File: config.mk
export PLATFORM = ihp-sg13g2
export DESIGN_NAME = me_search_row_flat
export DESIGN_NICKNAME = d
export VERILOG_FILES = /design/src/rtl/me_search_row_pkg.sv /design/src/rtl/me_search_row_if.sv /design/src/rtl/me_search_row_sad_pe.sv /design/src/rtl/me_search_row.sv /design/src/flat_wrapper.sv
export SDC_FILE = /design/constraint.sdc
export NUM_CORES = 1
export LEC_CHECK = 0
export BUFFER_PORTS_ARGS = -buffer_cell sg13g2_buf_4
export CORE_MARGIN = 20
export CORE_UTILIZATION = 38
export CTS_CLUSTER_SIZE = 6
export DETAILED_ROUTE_END_ITERATION = 10
export PLACE_DENSITY_LB_ADDON = 0.12
export SYNTH_ARGS = -nofsm -noshare
export SYNTH_HDL_FRONTEND = slang
export SYNTH_SLANG_ARGS = --single-unit
File: constraint.sdc
create_clock -name clk -period 4.8 [get_ports clk]
set_input_delay 0.48 -clock clk [delete_from_list [all_inputs] [get_ports clk]]
set_output_delay 0.48 -clock clk [all_outputs]
set_load 0.005 [all_outputs]
File: src/rtl/me_search_row_pkg.sv
`default_nettype none
// ============================================================================
//  Module      : me_pkg
//  Description : Shared helpers and FSM state type for the motion-estimation
//                search row.
//  Revision    : 1.0 - initial release
// ============================================================================
package me_pkg;

  function automatic int clog2(input int value);
    int r;
    r = 0;
    while ((1 << r) < value) r = r + 1;
    return r;
  endfunction

  // Index width that never collapses to zero bits
  function automatic int idx_width(input int count);
    return (count <= 2) ? 1 : clog2(count);
  endfunction

  function automatic int acc_width(input int pix_w, input int blk_size);
    return pix_w + 2 * clog2(blk_size);
  endfunction

  typedef enum logic [1:0] {
    ST_IDLE  = 2'd0,
    ST_RUN   = 2'd1,
    ST_DRAIN = 2'd2,
    ST_DONE  = 2'd3
  } state_t;

endpackage
`default_nettype wire

File: src/rtl/me_search_row_if.sv
`default_nettype none
// ============================================================================
//  Module      : me_search_row_if
//  Description : Control, pixel-stream and result bundle of me_search_row.
//  Revision    : 1.0 - initial release
// ============================================================================
interface me_search_row_if #(
  parameter int BLK_SIZE = 8,
  parameter int N_PE     = 8,
  parameter int PIX_W    = 8
) ();
  import me_pkg::*;

  localparam int ACC_W = acc_width(PIX_W, BLK_SIZE);
  localparam int J_W   = idx_width(N_PE);

  logic                  start;
  logic [7:0]            n_rows;
  logic                  busy;
  logic                  in_valid;
  logic                  in_ready;
  logic [PIX_W-1:0]      cur_pix;
  logic [N_PE*PIX_W-1:0] ref_pix;
  logic                  done;
  logic [ACC_W-1:0]      best_sad;
  logic [7:0]            best_i;
  logic [J_W-1:0]        best_j;

  modport master (
    output start, n_rows, in_valid, cur_pix, ref_pix,
    input  busy, in_ready, done, best_sad, best_i, best_j
  );

  modport slave (
    input  start, n_rows, in_valid, cur_pix, ref_pix,
    output busy, in_ready, done, best_sad, best_i, best_j
  );

endinterface
`default_nettype wire

File: src/rtl/me_search_row_sad_pe.sv
`default_nettype none
// ============================================================================
//  Module      : sad_pe
//  Description : Three-stage |cur - ref| accumulator; first beat loads.
//  Revision    : 1.0 - initial release
// ============================================================================
module sad_pe #(
  parameter int PIX_W = 8,
  parameter int ACC_W = 14
) (
  input  logic             clk,
  input  logic             reset_n,
  input  logic             en,
  input  logic             first,
  input  logic [PIX_W-1:0] cur_pix,
  input  logic [PIX_W-1:0] ref_pix,
  output logic [ACC_W-1:0] acc
);

  logic             r_v1, r_f1, r_v2, r_f2;
  logic [PIX_W:0]   r_diff;
  logic [PIX_W:0]   w_neg;
  logic [PIX_W-1:0] r_abs;
  logic [ACC_W-1:0] r_acc;

  assign w_neg = -r_diff;
  assign acc   = r_acc;

  always_ff @(posedge clk or negedge reset_n) begin
    if (!reset_n) begin
      r_v1   <= 1'b0;
      r_f1   <= 1'b0;
      r_v2   <= 1'b0;
      r_f2   <= 1'b0;
      r_diff <= '0;
      r_abs  <= '0;
      r_acc  <= '0;
    end else begin
      r_v1 <= en;
      r_v2 <= r_v1;
      if (en) begin
        r_f1   <= first;
        r_diff <= {1'b0, cur_pix} - {1'b0, ref_pix};
      end
      if (r_v1) begin
        r_f2  <= r_f1;
        r_abs <= r_diff[PIX_W] ? w_neg[PIX_W-1:0] : r_diff[PIX_W-1:0];
      end
      if (r_v2) begin
        r_acc <= r_f2 ? ACC_W'(r_abs) : r_acc + ACC_W'(r_abs);
      end
    end
  end

endmodule
`default_nettype wire

File: src/rtl/me_search_row.sv
`default_nettype none
// ============================================================================
//  Module      : me_search_row
//  Description : Block-matching row engine: N_PE SAD PEs, row capture buffer
//                and a minimum-SAD scan that overlaps the next row.
//  Revision    : 1.0 - initial release
// ============================================================================
module me_search_row
  import me_pkg::*;
#(
  parameter int BLK_SIZE = 8,
  parameter int N_PE     = 8,
  parameter int PIX_W    = 8
) (
  input  logic           clk,
  input  logic           reset_n,
  me_search_row_if.slave bus
);

  localparam int BLK_SQ = BLK_SIZE * BLK_SIZE;
  localparam int ACC_W  = acc_width(PIX_W, BLK_SIZE);
  localparam int J_W    = idx_width(N_PE);
  localparam int B_W    = idx_width(BLK_SQ);
  localparam logic [B_W-1:0] C_LAST_BEAT = B_W'(BLK_SQ - 1);
  localparam logic [J_W-1:0] C_LAST_PE   = J_W'(N_PE - 1);

  state_t           r_state;
  logic [B_W-1:0]   r_beat_cnt;
  logic [7:0]       r_row_cnt, r_rows, r_fin_row, r_buf_row;
  logic [2:0]       r_fin_pipe;
  logic             r_scan_active, r_cand_valid;
  logic [J_W-1:0]   r_scan_idx, r_cand_j, r_best_j;
  logic [ACC_W-1:0] r_buf [N_PE];
  logic [ACC_W-1:0] r_cand_sad, r_best_sad;
  logic [7:0]       r_cand_i, r_best_i;
  logic [ACC_W-1:0] w_acc [N_PE];
  logic             w_start, w_ready, w_accept, w_last_beat, w_last_row, w_first;

  assign w_start     = bus.start && (r_state == ST_IDLE);
  assign w_last_beat = (r_beat_cnt == C_LAST_BEAT);
  assign w_last_row  = (r_row_cnt == r_rows - 8'd1);
  assign w_first     = (r_beat_cnt == '0);
  // Hold a row's final beat while the buffer still serves the previous scan
  assign w_ready     = (r_state == ST_RUN) && !(w_last_beat && r_scan_active);
  assign w_accept    = bus.in_valid && w_ready;

  assign bus.in_ready = w_ready;
  assign bus.busy     = (r_state != ST_IDLE);
  assign bus.done     = (r_state == ST_DONE);
  assign bus.best_sad = r_best_sad;
  assign bus.best_i   = r_best_i;
  assign bus.best_j   = r_best_j;

  generate
    for (genvar j = 0; j < N_PE; j++) begin : g_pe
      sad_pe #(.PIX_W(PIX_W), .ACC_W(ACC_W)) u_pe (
        .clk     (clk),
        .reset_n (reset_n),
        .en      (w_accept),
        .first   (w_first),
        .cur_pix (bus.cur_pix),
        .ref_pix (bus.ref_pix[j*PIX_W +: PIX_W]),
        .acc     (w_acc[j])
      );
    end
  endgenerate

  always_ff @(posedge clk or negedge reset_n) begin
    if (!reset_n) begin
      r_state    <= ST_IDLE;
      r_beat_cnt <= '0;
      r_row_cnt  <= '0;
      r_rows     <= 8'd1;
      r_fin_row  <= '0;
      r_fin_pipe <= '0;
    end else begin
      // Tracks a finished row through the three PE stages
      r_fin_pipe <= {r_fin_pipe[1:0], w_accept && w_last_beat};
      case (r_state)
        ST_IDLE: begin
          if (w_start) begin
            r_state    <= ST_RUN;
            r_rows     <= (bus.n_rows == 8'd0) ? 8'd1 : bus.n_rows;
            r_beat_cnt <= '0;
            r_row_cnt  <= '0;
          end
        end
        ST_RUN: begin
          if (w_accept) begin
            if (w_last_beat) begin
              r_beat_cnt <= '0;
              r_row_cnt  <= r_row_cnt + 8'd1;
              r_fin_row  <= r_row_cnt;
              if (w_last_row) r_state <= ST_DRAIN;
            end else begin
              r_beat_cnt <= r_beat_cnt + B_W'(1);
            end
          end
        end
        ST_DRAIN: begin
          if (r_fin_pipe == 3'b000 && !r_scan_active && !r_cand_valid) r_state <= ST_DONE;
        end
        ST_DONE:  r_state <= ST_IDLE;
        default:  r_state <= ST_IDLE;
      endcase
    end
  end

  always_ff @(posedge clk) begin
    if (r_fin_pipe[2]) begin
      for (int k = 0; k < N_PE; k++) r_buf[k] <= w_acc[k];
    end
  end

  always_ff @(posedge clk or negedge reset_n) begin
    if (!reset_n) begin
      r_buf_row     <= '0;
      r_scan_active <= 1'b0;
      r_scan_idx    <= '0;
      r_cand_valid  <= 1'b0;
      r_cand_sad    <= '0;
      r_cand_i      <= '0;
      r_cand_j      <= '0;
      r_best_sad    <= '1;
      r_best_i      <= '0;
      r_best_j      <= '0;
    end else begin
      if (r_fin_pipe[2]) begin
        r_buf_row     <= r_fin_row;
        r_scan_active <= 1'b1;
        r_scan_idx    <= '0;
      end else if (r_scan_active) begin
        r_scan_idx <= r_scan_idx + J_W'(1);
        if (r_scan_idx == C_LAST_PE) r_scan_active <= 1'b0;
      end
      r_cand_valid <= r_scan_active;
      r_cand_sad   <= r_buf[r_scan_idx];
      r_cand_i     <= r_buf_row;
      r_cand_j     <= r_scan_idx;
      // Strict less-than keeps the earliest candidate on ties
      if (w_start) begin
        r_best_sad <= '1;
        r_best_i   <= '0;
        r_best_j   <= '0;
      end else if (r_cand_valid && (r_cand_sad < r_best_sad)) begin
        r_best_sad <= r_cand_sad;
        r_best_i   <= r_cand_i;
        r_best_j   <= r_cand_j;
      end
    end
  end

endmodule
`default_nettype wire

File: src/flat_wrapper.sv
// flat-port wrapper written by rule: the top's interface ports become plain ports
module me_search_row_flat import me_pkg::*;
#(
  parameter int BLK_SIZE = 8,
  parameter int N_PE     = 8,
  parameter int PIX_W    = 8
)
  (clk, reset_n, bus_start, bus_n_rows, bus_in_valid, bus_cur_pix, bus_ref_pix, bus_busy, bus_in_ready, bus_done, bus_best_sad, bus_best_i, bus_best_j);
  me_search_row_if #(.BLK_SIZE(BLK_SIZE), .N_PE(N_PE), .PIX_W(PIX_W)) bus_i ();
  input  logic clk;
  input  logic reset_n;
  input wire logic [$bits(bus_i.start)-1:0] bus_start;
  input wire logic [$bits(bus_i.n_rows)-1:0] bus_n_rows;
  input wire logic [$bits(bus_i.in_valid)-1:0] bus_in_valid;
  input wire logic [$bits(bus_i.cur_pix)-1:0] bus_cur_pix;
  input wire logic [$bits(bus_i.ref_pix)-1:0] bus_ref_pix;
  output wire logic [$bits(bus_i.busy)-1:0] bus_busy;
  output wire logic [$bits(bus_i.in_ready)-1:0] bus_in_ready;
  output wire logic [$bits(bus_i.done)-1:0] bus_done;
  output wire logic [$bits(bus_i.best_sad)-1:0] bus_best_sad;
  output wire logic [$bits(bus_i.best_i)-1:0] bus_best_i;
  output wire logic [$bits(bus_i.best_j)-1:0] bus_best_j;
  assign bus_i.start = bus_start;
  assign bus_i.n_rows = bus_n_rows;
  assign bus_i.in_valid = bus_in_valid;
  assign bus_i.cur_pix = bus_cur_pix;
  assign bus_i.ref_pix = bus_ref_pix;
  assign bus_busy = bus_i.busy;
  assign bus_in_ready = bus_i.in_ready;
  assign bus_done = bus_i.done;
  assign bus_best_sad = bus_i.best_sad;
  assign bus_best_i = bus_i.best_i;
  assign bus_best_j = bus_i.best_j;
  me_search_row #(.BLK_SIZE(BLK_SIZE), .N_PE(N_PE), .PIX_W(PIX_W)) u_core (.clk(clk), .reset_n(reset_n), .bus(bus_i));
endmodule
; After elaboration in Yosys (flattened, before gate mapping)
; Memories as Yosys holds them, arrays and structs flattened. A register that Yosys moved wholly into a read port is not among the register bits.
; Index checks and enable logic that the tools add are counted.
[totals]
register_bits = 336
ram_bits = 112
inputBits = 84
output_inout_bits = 28
elab_cells = 153
mem_count = 1
[op_classes]
addsub = 28
order_cmp = 1
n_eq_ne = 11
mux = 44
n_reduce_logical = 25
[memory_table]
columns = memory, depth, word_bits, read_ports, rd_ports_with_merged_regs, wr, line_no
row1 = u_core.r_buf, 8, 14, 1, 1, 8, me_search_row.sv:33  ; logic [ACC_W-1:0] r_buf [N_PE];
[ops]
columns = cell, count
row1 = $mux W14, 10
row2 = $add A14 B8 Y14, 8
row3 = $mux W8, 14
row4 = $sub A8 B8 Y9, 8
row5 = $neg A8 Y8, 8
row6 = $mux W6, 3
row7 = $pmux W8 S2, 1
row8 = $lt A14 B14 Y1, 1
row9 = $mux W3, 4
row10 = $pmux W6 S2, 1
row11 = $mux W2, 5
row12 = $add A8 B1 Y8 const B, 1
row13 = $eq A8 B8 Y1, 1
row14 = $logic_and A1 B1 Y1, 8
row15 = $logic_not A8 Y1, 1
row16 = $ne A2 B1 Y1 const B, 4
row17 = $pmux W2 S4, 1
row18 = $reduce_bool A2 Y1, 4
row19 = $sub A8 B1 Y8 const B, 1
row20 = $add A6 B1 Y6 const B, 1
row21 = $eq A6 B6 Y1 const B, 1
row22 = $logic_not A6 Y1, 1
row23 = $reduce_and A3 Y1, 2
row24 = $mux W1, 5
row25 = other kinds (11), 15

; Logic depth before layout (Yosys ltp)
; Gate-level depths: netlist of the first run.
[depth]
word_depth = 7
depth_mapped = 14
depth_no_buf = 9

; Cells and area by module
; Synthesis of the first run repeated with hierarchy kept, for this count alone.
[hier_totals]
cells_unflattened = 3215
hier_area_um2 = 51980.8
[modules_own_cells]
columns = module, n_inst, cells_each, area_each_um2, seq_area_each_um2
row1 = sad_pe at u_core.g_pe[0].u_pe ..., 7, 305, 4289.1, 1714.6
row2 = me_search_row, 1, 777, 17655.7, 10287.6
row3 = sad_pe at u_core.g_pe[7].u_pe, 1, 303, 4301.8, 1714.6

; Least setup slack after synthesis of the first run
; Ideal clock, no wire load.
[synth_path]
kind = input-to-reg
from = input bus_cur_pix[0]
to = register u_core.g_pe[7].u_pe.r_diff[7]
setup_time_ps = 121
t_arrival_ps = 1644
required_ps = 4679
path_slack_ps = 3035
path_stages = 11
n_path_buf = 2
path_cell_list = buf_8 > nor2b_2 > o21ai_1 > nand3_1 > a21oi_1 > o21ai_1 > o21ai_1 > a21o_1 > buf_2 > nor3_1 > or3_1
[synth_via]
elab_chain_cells = 1
[synth_lines]
columns = item, line_no
row1 = from (decl), flat_wrapper.sv:15  ; input wire logic [$bits(bus_i.cur_pix)-1:0] bus_cur_pix;
row2 = $sub A8 B8 Y9, me_search_row_sad_pe.sv:43  ; r_diff <= {1'b0, cur_pix} - {1'b0, ref_pix};
row3 = to (signal assigned), me_search_row_sad_pe.sv:43
row4 = to (decl), me_search_row_sad_pe.sv:21  ; logic [PIX_W:0] r_diff;
; No other way between the ends.
; A chain may end at the register's enable or synchronous reset.

; Final worst setup path of the first run
[layout_path]
from = register u_core.g_pe[0].u_pe.r_acc[0]
to = register u_core.g_pe[0].u_pe.r_acc[11]
[layout_via]
elab_chain_cells = 2
[layout_lines]
columns = item, line_no
row1 = from (decl), me_search_row_sad_pe.sv:24  ; logic [ACC_W-1:0] r_acc;
row2 = from (signal assigned), me_search_row_sad_pe.sv:50  ; r_acc <= r_f2 ? ACC_W'(r_abs) : r_acc + ACC_W'(r_abs);
row3 = $add A14 B8 Y14, me_search_row_sad_pe.sv:50
row4 = $mux W14, me_search_row_sad_pe.sv:50
; No other way between the ends.

==> results of run 1 <==
flip-flops by register name, summed over array words and instances, names as in the netlist, 2 cells and up:
signal                   flops
u_core.r_state               2
u_core.bus.best_sad         14
u_core.r_beat_cnt            6
u_core.bus.best_i            8
u_core.r_fin_pipe            3
u_core.bus.best_j            3
u_core.g_pe.u_pe.r_diff     72
u_core.r_cand_i              8
u_core.r_fin_row             8
u_core.r_rows                8
u_core.r_cand_j              3
u_core.r_buf               112
u_core.r_cand_sad           14
u_core.r_row_cnt             8
u_core.g_pe.u_pe.r_abs      64
u_core.r_buf_row             8
u_core.r_scan_idx            3
u_core.g_pe.u_pe.acc       112
Yosys cell counts, types with 89 or more instances:
cell      number  area share
a21oi_1      186       0.034
xnor2_1      141       0.041
buf_1        286       0.042
nand2_1      238       0.035
dfrbpq_1     462        0.46
a221oi_1      90       0.026
mux2_1       224       0.082
nor2b_1       89       0.016
inv_1        131       0.014
nor3_1       116       0.021
nor2_1       262       0.038
o21ai_1      248       0.045
path summary, 6_finish.rpt:
kind,to,start,slack [ps]
setup / recovery,u_core.g_pe[0].u_pe.acc[11]$_DFFE_PN0P_,u_core.g_pe[0].u_pe.acc[0]$_DFFE_PN0P_,2420
hold / removal,u_core.r_cand_i[7]$_DFF_PN0_,u_core.r_buf_row[7]$_DFFE_PN0P_,200
setup reg to reg,u_core.g_pe[0].u_pe.acc[11]$_DFFE_PN0P_,u_core.g_pe[0].u_pe.acc[0]$_DFFE_PN0P_,2420
hold reg to reg,u_core.r_cand_i[7]$_DFF_PN0_,u_core.r_buf_row[7]$_DFFE_PN0P_,200
max in group asynchronous,u_core.g_pe[1].u_pe.acc[4]$_DFFE_PN0P_,reset_n,3220
min in group asynchronous,u_core.r_cand_i[5]$_DFF_PN0_,reset_n,360
routing by layer:
| layer | GRT usage | vias to the layer above |
|---|---|---|
| Metal5 | 0 | - |
| Metal4 | 0.001256 | 2 |
| Metal3 | 0.1297 | 368 |
| Metal2 | 0.1839 | 9444 |
| Metal1 | - | 10900 |
through the flow:
step	instances	instance area, µm²	utilization	setup WS, ps	total power, W
after floorplan	3147	50260	-	3035	0.009566
after global placement	3125	50470	0.3940	2398	0.009961
after detailed placement	3125	50470	0.3940	2347	0.01010
after CTS	3222	54870	0.4284	2361	0.01436
after global routing	3222	54870	0.4284	2147	0.01502
final	3222	54870	0.4284	2424	0.01429
where the power goes:
group          switching (W)  internal, W  total (W)
clock                0.00129      0.00293    0.00422
sequential          0.000705      0.00627    0.00698
combinational        0.00177      0.00132    0.00309
total                0.00376       0.0105     0.0143
cell type report:
type | count | area [µm²]
multi-input combinational | 2070 | 22960
tie | 112 | 812.9
clock buffer | 97 | 4400
timing repair buffer | 349 | 3340
inverter | 132 | 720.3
sequential | 462 | 22630
fill | 7527 | 73220
cell families after synthesis:
kind of cell           Yosys count  synth area share
AND/OR/NAND/NOR               1004            0.1725
AO/OA/AOI/OAI                  596            0.1241
buffers and inverters          503           0.07796
flip-flops                     462            0.4576
multiplexers                   252            0.1037
XOR/XNOR                       218           0.06398
other                            1         0.0001467
==> results.cfg, run 1 <==
[run_status]
status = finished with violations
violations = fanout limit

[synth]
yosysSeqAreaShare = 0.4576
ys_warn_count = 1
synthCells = 3036
netlist_area_um2 = 49460
yosysUniqueCellTypes = 38
ys_ff_latch = 462
avgSynthCellArea_um2 = 16.29
synth_ff_type = dfrbpq_1

[clocking]
ctsLongestPathBuffers = 3
cts.htree.levels = 4
cts_setup_buffers = 0
cts_hold_buf = 0
clock-sinks = 462
cts_tree = built
clk_latency_ps = 340
root_buffer = buf_16
clkTransAtPathRegs_ps = 20
numCtsBuffers = 94
cts-resized-gates = 0

[detailed_routing]
wl_metal4_mm = 2.446
routed_wl_mm = 95.11
via_per_inst = 6.430
dr.pass1.iters = 5
routedWlPerCell_um = 29.52
num_vias = 20720
wl_metal3_mm = 43.92
first_iter_violations = 920
drc = 0
final_antenna_net_count = 0
top_layer = Metal5
wl_metal2_mm = 48.72

[die]
std_cell_rows = 94
coreArea_um2 = 128100
die_x_um = 400.8
tap_cells = 0
ioPinCount = 112
start_util = 0.3861
die_h_um = 400.8
die_area_um2 = 160600

[setup_path]
worst-path-stages = 9
path_class = reg -> reg
critical_path_buf_inv_count = 0
reg2reg_depth = 9
end_kind = flip-flop
crit_path_cell_trace = a21oi_1 > o21ai_1 > a21oi_1 > a221oi_1 > a221oi_1 > o21ai_1 > nand4_1 > xor2_1 > nor2_1
arrival_ps = 2590
cp.required_ps = 5010
cp_slowest_cell = a221oi_1
cp_max_fo = 8
slowest_delay_ps = 420
critPathLaunchType = flip-flop
cp_top_family = compound AO/OA/AOI/OAI gates

[timing]
slew_viol_final = 0
tightest_slew_ps = 650.0
rsz0062_at_grt = no
skew_ps = 11.05
timing.fmax_mhz = 420.8
setup_viol = 0
hold_viol_final = 0
min_period_ps = 2376
tns_ps = 0
fanout_violations = 1
finalHoldWorstSlack_ps = 204.3
post-route-period-util = 0.4951
slew_headroom = 0.7408

[place]
routabilityCongestion = 0.5142
hpwl_mm = 74.84
place.port_buffers = 111

[final_layout]
synthToLayoutAreaGrowth_pct = 10.94
final_common_cell = dfrbpq_1
layout_common_cells = dfrbpq_1 (462), nor2_1 (262), o21ai_1 (248), nand2_1 (238), buf_1 (237)
nNetsFinal = 3305
n_antenna_cell = 0
drive_above_1_share = 0.07263

[grt]
grt_start_max_net_pins = 17
grt_antenna_before_repair = 0
overflow = 0
grt.total_usage = 0.07743
grt_pass1_wl_mm = 147.7
grt_pass1_vias = 21100

[power_and_ir_drop]
p_leak_nw = 4936
peakVddDrop_v = 0.01466
power_density_nw_per_um2 = 260.4

[worst_hold_path]
whs_path_depth = 0
hold_class = reg -> reg

[run]
drv_cap = 0
Power figures use the tool's default switching activity.
==> run 2, diff against run 1 <==
clock period = 2.2 ns   (was 4.8 ns; I/O delays follow)
==> run 2 against run 1 <==
  * The run still ends with fanout limit unresolved
  * Combinational power rose by 120%
  * Total power rose by 120%
  * Largest power group unchanged
  * First-iteration DRC count rose by 15%
  * Via count rose by 1.2%
  * Sequential power rose by 120%
  * Routed wire length rose by 1.2%
  * Die area did not move
  * Critical path depth did not move
  * Clock skew fell by 2.7 ps
  * Flip-flop and latch count did not move
  * Maximum frequency rose by 22%
==> results.cfg, run 2 (synthesis gave the netlist of run 1 again) <==
[run_status]
status = finished with violations
violations = fanout limit

[die]
ioPinCount = 112
die_x_um = 400.8
start_util = 0.3861
die_area_um2 = 160600
std_cell_rows = 94
die_h_um = 400.8
coreArea_um2 = 128100
tap_cells = 0

[clocking]
cts_tree = built
clkTransAtPathRegs_ps = 20
ctsLongestPathBuffers = 3
root_buffer = buf_16
clk_latency_ps = 340
cts.htree.levels = 4
cts-resized-gates = 0
clock-sinks = 462
numCtsBuffers = 94

[final_layout]
fin_area_um2 = 55260
layout_common_cells = dfrbpq_1 (462), nor2_1 (262), buf_1 (255), o21ai_1 (248), nand2_1 (238)
final_core_util = 0.4314
fillers = 7593
n_antenna_cell = 0
final_common_cell = dfrbpq_1
nNetsFinal = 3346
seqCellArea_um2 = 22630
drive_above_1_share = 0.07846
synthToLayoutAreaGrowth_pct = 11.72
multi_input_area_um2 = 22960
layout.cells.non_filler = 3263

[setup_path]
critPathLaunch = u_core.g_pe[5].u_pe.acc[0]$_DFFE_PN0P_
worst-path-stages = 9
cp_top_family = compound AO/OA/AOI/OAI gates
end_kind = flip-flop
r2r_start = u_core.g_pe[5].u_pe.acc[0]$_DFFE_PN0P_
path_class = reg -> reg
reg2reg_depth = 9
cp_slowest_cell = a221oi_1
arrival_ps = 2140
slowest_delay_ps = 350
critical_path_buf_inv_count = 0
crit_path_cell_trace = a21o_1 > a221oi_1 > nor2_2 > a221oi_1 > a221oi_1 > o21ai_1 > mux2_1 > nor2_2 > a221oi_1
cp.required_ps = 2400
cpMostUsedCell = a221oi_1
cp_max_fo = 6
critPathLaunchType = flip-flop

[power_and_ir_drop]
p_leak_nw = 4901
peakVddDrop_v = 0.03142
power_density_nw_per_um2 = 565.7

[place]
dpl-instance-area_um2 = 50800
routabilityCongestion = 0.5112
place.port_buffers = 111
hpwl_mm = 75.93
placedCellCount = 3160

[grt]
grt_antenna_before_repair = 0
grt_pass1_vias = 21140
grt_start_max_net_pins = 17
grt.total_usage = 0.07768
grt_pass1_wl_mm = 147.9
overflow = 0

[timing]
hold_viol_final = 0
post-route-period-util = 0.8826
min_period_ps = 1942
finalHoldWorstSlack_ps = 81.58
timing.fmax_mhz = 515.0
slew_viol_final = 0
skew_ps = 8.343
slew_headroom = 0.7915
tightest_slew_ps = 522.9
fanout_violations = 1
setup_viol = 0
tns_ps = 0
rsz0062_at_grt = no

[worst_hold_path]
hold_class = in -> reg
hold_start = bus_n_rows[4]
whs_path_depth = 2

[detailed_routing]
routedWlPerCell_um = 29.50
final_antenna_net_count = 0
drc = 0
first_iter_violations = 1062
via_per_inst = 6.428
routed_wl_mm = 96.26
dr.pass1.iters = 4
num_vias = 20970

[run]
drv_cap = 0
[run 2: worst paths after layout]
kind | slack, ps | to
max | 260 | u_core.g_pe[5].u_pe.acc[7]$_DFFE_PN0P_
min | 80 | u_core.r_rows[4]$_DFFE_PN0P_
max reg2reg | 260 | u_core.g_pe[5].u_pe.acc[7]$_DFFE_PN0P_
min reg2reg | 200 | u_core.r_cand_i[2]$_DFF_PN0_
max in group asynchronous | 1300 | u_core.g_pe[4].u_pe.acc[3]$_DFFE_PN0P_
min in group asynchronous | 110 | u_core.bus.best_i[6]$_DFFE_PN0P_
[run 2: where the power goes]
part	switching (W)	internal [W]
logic	0.00384	0.00297
clock network	0.00281	0.00639
registers	0.00156	0.0137
total	0.00821	0.0230
[run 2: area by class of cell]
type | count | share of cell area
flip-flops and latches | 462 | 0.4096
inverters | 132 | 0.01304
tie cells | 112 | 0.01471
clock buffers | 97 | 0.07963
multi-input cells | 2070 | 0.4156
repair buffers | 390 | 0.06748
[run 2: stage by stage]
step,setup slack (ps),total power (W)
after floorplan,566.9,0.02087
after global placement,186.7,0.02180
after detailed placement,151.0,0.02209
after CTS,155.1,0.03139
after global routing,36.44,0.03284
final,258.3,0.03126
[run 2: what timing repair did]
action / 4_1_cts / 5_1_grt
hold endpoints to repair: 1 / 0
setup buffers: 0 / 5
hold buffers: 1 / 0
endpoints found under the setup margin: 0 / 7
[run 2: routing by layer]
layer	track usage	vias to the layer above	wire length (µm)
Metal1	-	10990	-
Metal2	0.1887	9579	50730
Metal3	0.1267	406	43480
Metal4	0.001152	4	2015
Metal5	0	-	28
==> run 3, diff against run 2 <==
--- a/config.mk
+++ b/config.mk
@@ -9,5 +9,6 @@
 export CORE_MARGIN = 20
-export CORE_UTILIZATION = 38
+export CORE_UTILIZATION = 57
 export CTS_CLUSTER_SIZE = 6
 export DETAILED_ROUTE_END_ITERATION = 10
+export HOLD_SLACK_MARGIN = 0.05
 export PLACE_DENSITY_LB_ADDON = 0.12
==> constraint.sdc (replaced) <==
create_clock -name clk -period 2.2 [get_ports clk]
set_input_delay 0.44 -clock clk [delete_from_list [all_inputs] [get_ports clk]]
set_output_delay 0.44 -clock clk [all_outputs]
set_load 0.005 [all_outputs]
==> run 3 against run 2 <==
  * The run still ends with fanout limit unresolved
  * Clock skew up 24 ps
  * Critical path depth up 1
  * Global-route usage up 3.0 points
  * Cell area about the same
  * Sequential share of layout area about the same
  * Largest cell class unchanged
  * Via count up 2.3%
  * Setup slack worse by 60 ps
  * Flip-flop and latch count unchanged
  * Highest routed layer unchanged
  * Routed wire length down 2.4%
  * Register-to-register slack worse by 60 ps
==> results.cfg, run 3 (synthesis gave the netlist of run 1 again) <==
[die]
ioPinCount = 112
die_x_um = 334.6
coreArea_um2 = 85640
tap_cells = 0
std_cell_rows = 77
die_area_um2 = 111900
start_util = 0.5775
die_h_um = 334.6

[power_and_ir_drop]
combinationalPowerShare = 0.221
total_power_w = 0.03136
power_density_nw_per_um2 = 567.0
p_sw_w = 0.008310
clkPwrFrac = 0.292
pwr-share-seq = 0.486
peakVddDrop_v = 0.01475
p_int_w = 0.02305
p_leak_nw = 2291
swShare = 0.2650

[grt]
metal2_usage = 0.2717
grt_pass1_wl_mm = 146.2
grt_pass1_vias = 21250
grt.total_usage = 0.1082
top_usage_layer = Metal2
use_metal3 = 0.1653
overflow = 0
grt_start_max_net_pins = 17
use_metal4 = 0.007246
grt_antenna_before_repair = 0

[setup_path]
end_kind = flip-flop
critical_path_buf_inv_count = 1
cp_max_fo = 8
cp_slowest_cell = o21ai_1
crit_path_cell_trace = nand3_1 > o21ai_1 > buf_1 > nand2_1 > a221oi_1 > a21oi_2 > o21ai_1 > a21o_1 > nand3_1 > a22oi_1
reg2reg_slack_ps = 200
slowest_delay_ps = 380
cp.required_ps = 2410
arrival_ps = 2210
critPathLaunchType = flip-flop
cp_top_family = compound AO/OA/AOI/OAI gates
path_class = reg -> reg

[timing]
slew_headroom = 0.7989
fanout_violations = 1
post-route-period-util = 0.9100
skew_ps = 32.47
finalHoldWorstSlack_ps = 203.6
min_period_ps = 2002
timing.fmax_mhz = 499.5
slew_viol_final = 0
hold_viol_final = 0
rsz0062_at_grt = no
setup_viol = 0
tns_ps = 0
tightest_slew_ps = 504.3

[detailed_routing]
via_per_inst = 6.557
dr.pass1.iters = 5
routed_wl_mm = 93.93
drc = 0
routedWlPerCell_um = 28.69
first_iter_violations = 1263
final_antenna_net_count = 0
num_vias = 21470

[clocking]
numCtsBuffers = 94
ctsLongestPathBuffers = 3
cts.htree.levels = 4
cts_tree = built
root_buffer = buf_16
clkTransAtPathRegs_ps = 20
cts-resized-gates = 0
clk_latency_ps = 340
clock-sinks = 462

[final_layout]
layout.cells.non_filler = 3274
nNetsFinal = 3357
fin_area_um2 = 55310
n_antenna_cell = 0
layout_common_cells = dfrbpq_1 (462), buf_1 (273), nor2_1 (262), o21ai_1 (248), nand2_1 (238)
seqCellArea_um2 = 22630
multi_input_area_um2 = 22960
drive_above_1_share = 0.07636
synthToLayoutAreaGrowth_pct = 11.83
final_common_cell = dfrbpq_1
fillers = 4052

[worst_hold_path]
hold_class = reg -> reg

[place]
dpl-instance-area_um2 = 50880
routabilityCongestion = 0.5396
hpwl_mm = 74.00
place.port_buffers = 111
placedCellCount = 3175

[run_status]
status = finished with violations
violations = fanout limit

[run]
drv_cap = 0
run 3: changes by cell type in the layout (fill, tap and decap cells not counted):
cell           before  now
buf_1             255  273
buf_4             116  112
buf_2              17   14
buf_8               1    2
dlygate4sd3_1       1    0
run 3: metal layers:
layer / vias to the layer above / wire length (µm)
Metal1: 11010 / -
Metal2: 9867 / 49920
Metal3: 583 / 39810
Metal4: 6 / 4151
Metal5: - / 45
run 3: worst paths after layout:
check                                                  startpoint                                   endpoint  depth (start not counted)
max in group asynchronous                                 reset_n  u_core.g_pe[7].u_pe.r_diff[2]$_DFFE_PN0P_                          4
hold / removal                    u_core.r_buf_row[5]$_DFFE_PN0P_               u_core.r_cand_i[5]$_DFF_PN0_                          0
hold reg to reg                   u_core.r_buf_row[5]$_DFFE_PN0P_               u_core.r_cand_i[5]$_DFF_PN0_                          0
setup reg to reg           u_core.g_pe[0].u_pe.acc[0]$_DFFE_PN0P_     u_core.g_pe[0].u_pe.acc[7]$_DFFE_PN0P_                         10
min in group asynchronous                                 reset_n   u_core.g_pe[4].u_pe.r_abs[4]$_DFFE_PN0P_                          2
setup / recovery           u_core.g_pe[0].u_pe.acc[0]$_DFFE_PN0P_     u_core.g_pe[0].u_pe.acc[7]$_DFFE_PN0P_                         10
run 3: worst register-to-register path: cells and delay by family (launching register included):
kind | cells | stage delay [ps]
AO/OA/AOI/OAI | 6 | 1190
buffers and inverters | 1 | 160
flip-flops | 1 | 240
AND/OR/NAND/NOR | 3 | 290
run 3: final cells by class:
class	instances	area share
Tie cell	112	0.01470
Clock buffer	97	0.07955
Sequential cell	462	0.4092
Timing Repair Buffer	401	0.06836
Inverter	132	0.01302
Multi-Input combinational cell	2070	0.4152
run 3: through the flow:
stage,worst slack (ps),utilization
finish,198.1,0.6458
global route,45.56,0.6458
floorplan,474.6,-
CTS,211.1,0.6455
detailed placement,122.0,0.5941
global placement,225.9,0.5941
run 3: repair_timing:
action                     in CTS  in global routing
setup endpoints to repair       0                  1
hold buffers                    0                  0
setup buffers                   0                  2
run 3: power by group through the flow:
stage	logic, W	registers, W	clock network, W
floorplan	0.00680	0.0141	0
global placement	0.00643	0.0153	0
detailed placement	0.00678	0.0153	0
CTS	0.00683	0.0153	0.00923
global route	0.00773	0.0155	0.00957
finish	0.00694	0.0153	0.00917
